File: src/rtl/uart_status_tx.sv
// ---------------------------------------------------------------------------
// uart_status_tx
//
// Serialises the game status bus into 4-byte UART packets for the host
// display. A packet goes out whenever the status word differs from the last
// one sent, or when the host logic pulses `enviar`.
//
// Packet layout (each byte LSB first, framed 8N1, or 8E1 when parity is on):
//   B0 = HEADER
//   B1 = {macro, micro}
//   B2 = {estado, resultado_macro, resultado_jogo}
//   B3 = B1 ^ B2
//
// Build option:
//   UART_STATUS_PARITY_EN  when defined, adds an even-parity bit after the
//                          data bits of every byte (8E1). The port list does
//                          not change.
//
// Parameters:
//   CLKS_PER_BIT  clock cycles per UART bit (>= 2)
//   HEADER        first byte of every packet
//
// Ports:
//   clock            in  system clock, rising edge
//   reset            in  asynchronous, active-high reset
//   macro            in  [3:0] current macro board index
//   micro            in  [3:0] current micro cell index
//   estado           in  [3:0] control-unit state code
//   resultado_macro  in  [1:0] result of current macro board
//   resultado_jogo   in  [1:0] overall game result
//   enviar           in  single-cycle request to send even if unchanged
//   tx               out UART serial line, idle high
//   ocupado          out high while a packet is in flight
//   pacote_enviado   out one-cycle pulse after the last stop bit
// ---------------------------------------------------------------------------
module uart_status_tx #(
  parameter int unsigned CLKS_PER_BIT = 434,
  parameter logic [7:0]  HEADER       = 8'hA5
) (
  input  logic       clock,
  input  logic       reset,
  input  logic [3:0] macro,
  input  logic [3:0] micro,
  input  logic [3:0] estado,
  input  logic [1:0] resultado_macro,
  input  logic [1:0] resultado_jogo,
  input  logic       enviar,
  output logic       tx,
  output logic       ocupado,
  output logic       pacote_enviado
);

  localparam int unsigned BAUD_W = $clog2(CLKS_PER_BIT);
  localparam logic [BAUD_W-1:0] BAUD_LAST = BAUD_W'(CLKS_PER_BIT - 1);

`ifdef UART_STATUS_PARITY_EN
  typedef enum logic [2:0] {
    OCIOSO, CARREGA, START, DADOS, PARIDADE, PARADA
  } fsm_t;
`else
  typedef enum logic [2:0] {
    OCIOSO, CARREGA, START, DADOS, PARADA
  } fsm_t;
`endif

  // Control state
  fsm_t              fsm_q;
  logic [BAUD_W-1:0] baud_q;
  logic [2:0]        bit_q;
  logic [1:0]        byte_q;
  logic [15:0]       ultimo_q;
  logic              pendente_q;
  logic              tx_q;
  logic              ocupado_q;
  logic              enviado_q;

  // Frame data, captured once per packet
  logic [15:0]       snapshot_q;

  // Combinational helpers
  logic [15:0]       status_w;
  logic [BAUD_W-1:0] baud_d;
  logic              baud_fim;
  logic              dispara;
  logic [2:0]        bit_d;
  logic [7:0]        byte_atual;

  assign status_w = {macro, micro, estado, resultado_macro, resultado_jogo};

  // The baud counter runs in every bit-holding state and wraps on the last
  // cycle of a bit; that wrap is the only event that advances the FSM.
  assign baud_fim = (baud_q == BAUD_LAST);
  assign baud_d   = baud_fim ? '0 : baud_q + 1'b1;
  assign bit_d    = bit_q + 3'd1;

  // A pending request or a status change seen while busy both fold into the
  // same trigger, so any number of them during one packet yields one more.
  assign dispara = (status_w != ultimo_q) | enviar | pendente_q;

  // Byte currently on the wire, always derived from the snapshot so that
  // input activity mid-packet cannot tear the frame.
  always_comb begin
    byte_atual = HEADER;
    case (byte_q)
      2'd0:    byte_atual = HEADER;
      2'd1:    byte_atual = snapshot_q[15:8];
      2'd2:    byte_atual = snapshot_q[7:0];
      default: byte_atual = snapshot_q[15:8] ^ snapshot_q[7:0];
    endcase
  end

  // Snapshot register: loaded during CARREGA, holds for the whole packet.
  always_ff @(posedge clock) begin
    if (fsm_q == CARREGA) begin
      snapshot_q <= status_w;
    end
  end

  // Transmitter FSM with registered outputs.
  always_ff @(posedge clock or posedge reset) begin
    if (reset) begin
      fsm_q      <= OCIOSO;
      baud_q     <= '0;
      bit_q      <= '0;
      byte_q     <= '0;
      ultimo_q   <= 16'hFFFF;
      pendente_q <= 1'b0;
      tx_q       <= 1'b1;
      ocupado_q  <= 1'b0;
      enviado_q  <= 1'b0;
    end else begin
      enviado_q <= 1'b0;

      // Requests arriving while busy are remembered; CARREGA below clears
      // them, since the snapshot taken there already satisfies them.
      if (enviar && ocupado_q) begin
        pendente_q <= 1'b1;
      end

      case (fsm_q)
        OCIOSO: begin
          if (dispara) begin
            fsm_q     <= CARREGA;
            ocupado_q <= 1'b1;
          end
        end

        CARREGA: begin
          ultimo_q   <= status_w;
          pendente_q <= 1'b0;
          byte_q     <= '0;
          bit_q      <= '0;
          baud_q     <= '0;
          tx_q       <= 1'b0;
          fsm_q      <= START;
        end

        START: begin
          baud_q <= baud_d;
          if (baud_fim) begin
            bit_q <= '0;
            tx_q  <= byte_atual[0];
            fsm_q <= DADOS;
          end
        end

        DADOS: begin
          baud_q <= baud_d;
          if (baud_fim) begin
            if (bit_q == 3'd7) begin
`ifdef UART_STATUS_PARITY_EN
              tx_q  <= ^byte_atual;
              fsm_q <= PARIDADE;
`else
              tx_q  <= 1'b1;
              fsm_q <= PARADA;
`endif
            end else begin
              bit_q <= bit_d;
              tx_q  <= byte_atual[bit_d];
            end
          end
        end

`ifdef UART_STATUS_PARITY_EN
        PARIDADE: begin
          baud_q <= baud_d;
          if (baud_fim) begin
            tx_q  <= 1'b1;
            fsm_q <= PARADA;
          end
        end
`endif

        PARADA: begin
          baud_q <= baud_d;
          if (baud_fim) begin
            if (byte_q == 2'd3) begin
              fsm_q     <= OCIOSO;
              ocupado_q <= 1'b0;
              enviado_q <= 1'b1;
            end else begin
              byte_q <= byte_q + 2'd1;
              tx_q   <= 1'b0;
              fsm_q  <= START;
            end
          end
        end

        default: begin
          fsm_q     <= OCIOSO;
          ocupado_q <= 1'b0;
          tx_q      <= 1'b1;
        end
      endcase
    end
  end

  assign tx             = tx_q;
  assign ocupado        = ocupado_q;
  assign pacote_enviado = enviado_q;

endmodule
File: config.mk
export PLATFORM = asap7
export DESIGN_NAME = uart_status_tx
export DESIGN_NICKNAME = d
export VERILOG_FILES = /design/src/rtl/uart_status_tx.sv
export SDC_FILE = /design/constraint.sdc
export NUM_CORES = 1
export LEC_CHECK = 0
export ABC_AREA = 1
export BUFFER_PORTS_ARGS = -buffer_cell BUFx4_ASAP7_75t_R
export CAP_MARGIN = 20
export CORE_UTILIZATION = 30
export CORNER = BC
export DETAILED_ROUTE_END_ITERATION = 16
export PLACE_DENSITY = 0.55
export SYNTH_ARGS = -nofsm -noshare
export SYNTH_HDL_FRONTEND = slang
export SYNTH_SLANG_ARGS = --single-unit
export TNS_END_PERCENT = 30
File: constraint.sdc
# times in ps, capacitances in fF
create_clock -name clock -period 456 [get_ports clock]
set_input_delay 91.2 -clock clock [delete_from_list [all_inputs] [get_ports clock]]
set_output_delay 91.2 -clock clock [all_outputs]
set_load 5 [all_outputs]
# == Word-level counts from Yosys, hierarchy flattened ==
# Cells that the tools add are included.
# classes
n_eq_ne,18
n_reduce_logical,14
n_bitwise,5
mux,34
n_lt_le_gt_ge,1
n_addsub,3
# ops
operator,n
two-way mux 3 bit,8
one-hot mux 8 bit (3 select lines),1
one-hot mux 9 bit (2 select lines),1
inequality test 16 bit,1
inequality test 2 bit (second input constant),8
one-hot mux 3 bit (5 select lines),1
two-way mux 1 bit,14
AND reduction 5 bit,2
adder 9 x 1 -> 9 bit (second input constant),1
== test 9 bit (second input constant),1
two-way mux 9 bit,1
one-hot mux 3 bit (3 select lines),1
AND reduction 4 bit,2
XOR 8 bit,1
== test 3 x 2 -> 1 bit (second input constant),2
== test 3 bit (second input constant),2
two-way mux 2 bit,3
nonzero test 2 bit,3
OR reduction 3 bit,2
one-hot mux 1 bit (5 select lines),1
== test 2 bit (second input constant),2
< comparator 3 x 4 -> 1 bit (second input constant),1
one-hot mux 2 bit (2 select lines),1
adder 3 x 1 -> 3 bit (second input constant),1
other kinds (12),14
# word_totals
ff_bits,53
inputBits,19

# == Longest topological paths before layout ==
# depth
word_depth,7
depth_mapped,10

# == Worst setup path before layout ==
# Ideal clock, no wire load.
# synth_timing
kind,input to register
start,input port macro[3]
end,register fsm_q[2]
t_required_ps,440.8
arrival_ps,180.4
stages,6
slack_ps,260.3
cell_sequence,XOR2x2 -> NAND3x1 -> NOR2x1 -> NAND3x1 -> NAND2x1 -> OAI21x1
# synth_via
elab_chain_len,5
# synth_lines
element,line,rtl
start: declaration,42,"input logic [3:0] macro,"
inequality test 16 bit,98,assign dispara = (status_w != ultimo_q) | enviar | pendente_q;
bitwise OR 1 bit (2 in a row),98,
inequality test 2 bit (no source line),-,
AND reduction 5 bit (no source line),-,
end signal: assignment,122,fsm_q <= OCIOSO;
end signal: assignment,143,fsm_q <= CARREGA;
end signal: assignment,155,fsm_q <= START;
end: declaration,67,fsm_t fsm_q;
# Every way passes these cells.
# A chain may end at the register's enable or synchronous reset.

# == Worst setup path in the final report ==
# layout_timing
start,register fsm_q[2]
end,register baud_q[7]
# layout_via
elab_chain_len,3
elab_cells_between_ends,7
cone_classes,eq/ne: 4; mux: 1; reduce/logical: 2
# layout_lines
element,line,rtl
== test 3 bit / == test 3 x 2 -> 1 bit (equally long branches),140,case (fsm_q)
OR reduction 3 bit (no source line),-,
one-hot mux 9 bit (2 select lines) / nonzero test 2 bit (equally long branches),-,
end signal: assignment,159,baud_q <= baud_d;
end signal: assignment,168,baud_q <= baud_d;
end signal: assignment,196,baud_q <= baud_d;
end: declaration,68,logic [BAUD_W-1:0] baud_q;
# Parallel ways exist; a longest one is shown, timed or not.

==> impl_results.md <==
* Most used DFF post-synth: DFFASRHQNx1
* Worst slew pin tran at 115 ps
* Most frequent cells in the layout: INVx1 (65), NOR2x1 (51), AO21x1 (46)
* Worst-Skew Late Latency at between 40 and 50 ps
* Num rows at between 40 and 50
* Hold crit path type: reg -> reg
* Unrepaired setup endpoints after global routing: false
* WS Path Type: reg -> reg
* Total gr overflow at 0
* Worst Setup End Kind: register
* Post-DRT Antenna Nets at 0
* Die Area at ~220 µm²
* CP Data Required Time at between 400 and 500 ps
* # DRC at 0
* Register area share after synthesis at a little under two fifths
* Commonest non-fill, non-tap cell in the layout: INVx1
* Int Power at ~0.23 mW
* First-pass detailed-route iteration total at 3
* Final Skew at ~2.9 ps
* Post-synthesis cell type count at 31
* Flops & latches, synth at 53
* Share of cells above drive strength 1 at between 20% and 30%
* Largest net degree at the start of global routing at 39
* Worst Hold Depth at 1
* GPL Wtd Cong at between 0.5 and 0.6
* TNS Setup at 0 ps
* Layout Nets at 456
* Root Buffer: BUFx4
* Worst-path fanout max at 38
* PwrDens at 5750 nW/µm²
* Final wirelength at 858 µm
* Synth Cell Area at about 49 µm²
* Maximum VDD drop at roughly 1600 µV
* Status: completed
* Core area at ~160 µm²
* Via count at between 3000 and 4000
* CTS tree: built
* Proportion of power drawn by combinational gates at between 10% and 20%
* Sink Count at 53
* Leakage power at 29.9 nW
* Initial core utilization at 31.0%
* DR iter-0 viols at between 40 and 50
* Average size of a mapped cell at about 0.13 µm²
* Number of global-route vias before repair at between 2000 and 3000
* # resized after CTS at 0
* Global-route wire length before repair at 1.41 mm
* Area Overhead vs Synth at 13.7%
* Fmax at between 3000 and 4000 MHz
* M3 wire length at just over 400 µm
* Max-capacitance violation count at 0
* CTS Buffer Depth at 2
* WP data arrival at approximately 320 ps
* Total stage count of the critical path at 6
* Fin crit share at 62.0%
* Post-synth ARST share at between 60% and 70%
* R2r worst-path depth at 6
* Die height at ~15 µm
* DP Wirelength at 677 µm
* Wire per inst at about 1.6 µm
* Clock network fraction of total power at 34.3%
* # fillers at approximately 760
* Net switching power at slightly above 0.09 mW
* Worst relative slew slack at between 60% and 70%
* Top sig layer: M5
* All-Layer GR Usage at between 5 and 6%
* Die Span X at approximately 15 µm
* I/O pins at 22
* Total power at 0.319 mW
* Worst Setup Start Kind: register
* Hold Violations, Final at 0
* TritonCTS buffer count at 5
* Slew Limit Fails at 0
* Shortest period the worst path allows at approximately 280 ps
* Postcts setup bufs at 0
* Critical Path Slowest Stage Cell: INVx2
* Max incr delay on CP at 68 ps
* Wl on M2 at between 300 and 400 µm
* Via/cell ratio at 5.71
* Setup violators final at 0
* Worst-path clk slew at 22 ps
* Sw Ratio at between 20 and 30%
* CP Cell Sequence: NAND2x1 -> NOR2x1 -> INVx2 -> AO21x1 -> OAI21x1 -> AOI21x1
* Reg power frac at between 50% and 60%
* Worst path bufs/invs at 1
* Post-cts hold buffer count at 0
* CP top delay family: simple AND/OR/NAND/NOR gates
* Cells after Synth at 381
* H-tree depth at 2
* M4 Wirelength at between 30 and 40 µm
* Ant diodes at 0
* Ys Warns at 1
* I/O Buffers at 21
metal layers:
layer	up-vias	GRT usage (%)
M3	71	10.2
M2	1677	12.0
M1	1263	-
M7	-	0
M6	0	0
M4	17	1.52
M5	0	1.29
final timing paths:
path                                      start                       end  slack (ps)
max                        fsm_q[2]$_DFFE_PP0P_     baud_q[7]$_DFFE_PP0P_         173
max reg2reg                fsm_q[2]$_DFFE_PP0P_     baud_q[7]$_DFFE_PP0P_         173
min in group asynchronous                 reset     baud_q[1]$_DFFE_PP0P_          79
min                         ocupado$_DFFE_PP0P_       ocupado$_DFFE_PP0P_          41
max in group asynchronous                 reset  ultimo_q[11]$_DFFE_PP1P_         325
min reg2reg                 ocupado$_DFFE_PP0P_       ocupado$_DFFE_PP0P_          41
sequential cells by signal, summed over array words and instances, names as in the netlist:
| signal | cells |
|---|---|
| snapshot_q | 16 |
| ultimo_q | 16 |
| baud_q | 9 |
| bit_q | 3 |
| fsm_q | 3 |
| byte_q | 2 |
| ocupado | 1 |
| pacote_enviado | 1 |
| pendente_q | 1 |
| tx | 1 |
power groups by stage:
stage,logic (mW),registers [mW],clock network [mW]
3_3_place_gp,0.0500,0.164,0
4_1_cts,0.0504,0.160,0.112
5_1_grt,0.0528,0.160,0.117
2_1_floorplan,0.0417,0.161,0
6_report,0.0500,0.159,0.109
3_5_place_dp,0.0503,0.164,0
worst register-to-register path: stages (launching register included):
cell	delay [ps]
DFFASRHQNx1	64
NAND2x1	30
NOR2x1	46
INVx2	69
AO21x1	34
OAI21x1	16
AOI21x1	12
cells by family (layout without fill, tap and decap cells):
logic type,Yosys count,after routing,synth area share [%]
AND/OR/NAND/NOR,146,146,29.4
other,1,37,0.0896
AO/OA/AOI/OAI,82,82,17.2
buffers and inverters,77,98,7.80
XOR/XNOR,22,22,7.23
flip-flops,53,53,38.3
metrics by stage:
stage / setup slack, ps / hold WS, ps / area, µm² / cells / utilization (%)
global route: 158 / 43.3 / 55.5 / 530 / 35.2
finish: 173 / 41.1 / 55.5 / 530 / 35.2
global placement: 177 / 39.8 / 54.5 / 522 / 34.6
detailed placement: 170 / 40.0 / 54.5 / 522 / 34.6
CTS: 169 / 40.8 / 55.5 / 530 / 35.2
floorplan: 247 / 38.0 / 50.4 / 417 / -
cell usage after synthesis (all sizes together) (2+ instances only):
cell	n	area (µm²)
DFFASRHQN	37	14.0
AND3	11	0.962
DFFHQN	16	4.67
AO21	46	4.02
AND2	27	2.36
AOI22	4	0.583
OAI22	2	0.292
NOR3	2	0.321
BUF	9	0.773
XOR2	16	2.57
OA21	3	0.306
XNOR2	6	0.962
OAI21	11	1.28
NAND3	16	2.57
INV	68	3.03
NOR2	53	4.75
NAND2	33	3.00
AOI21	14	1.63
area by class of cell:
type | instances | area [µm²] | area share (%)
clock buffer | 8 | 0.977 | 1.76
inverter | 68 | 3.03 | 5.46
multi-input combinational | 250 | 26.3 | 47.3
sequential | 53 | 18.7 | 33.7
tap | 92 | 2.68 | 4.83
tie | 37 | 1.62 | 2.92
timing repair buffer | 22 | 2.23 | 4.02
(Power assumes the default switching activity.)
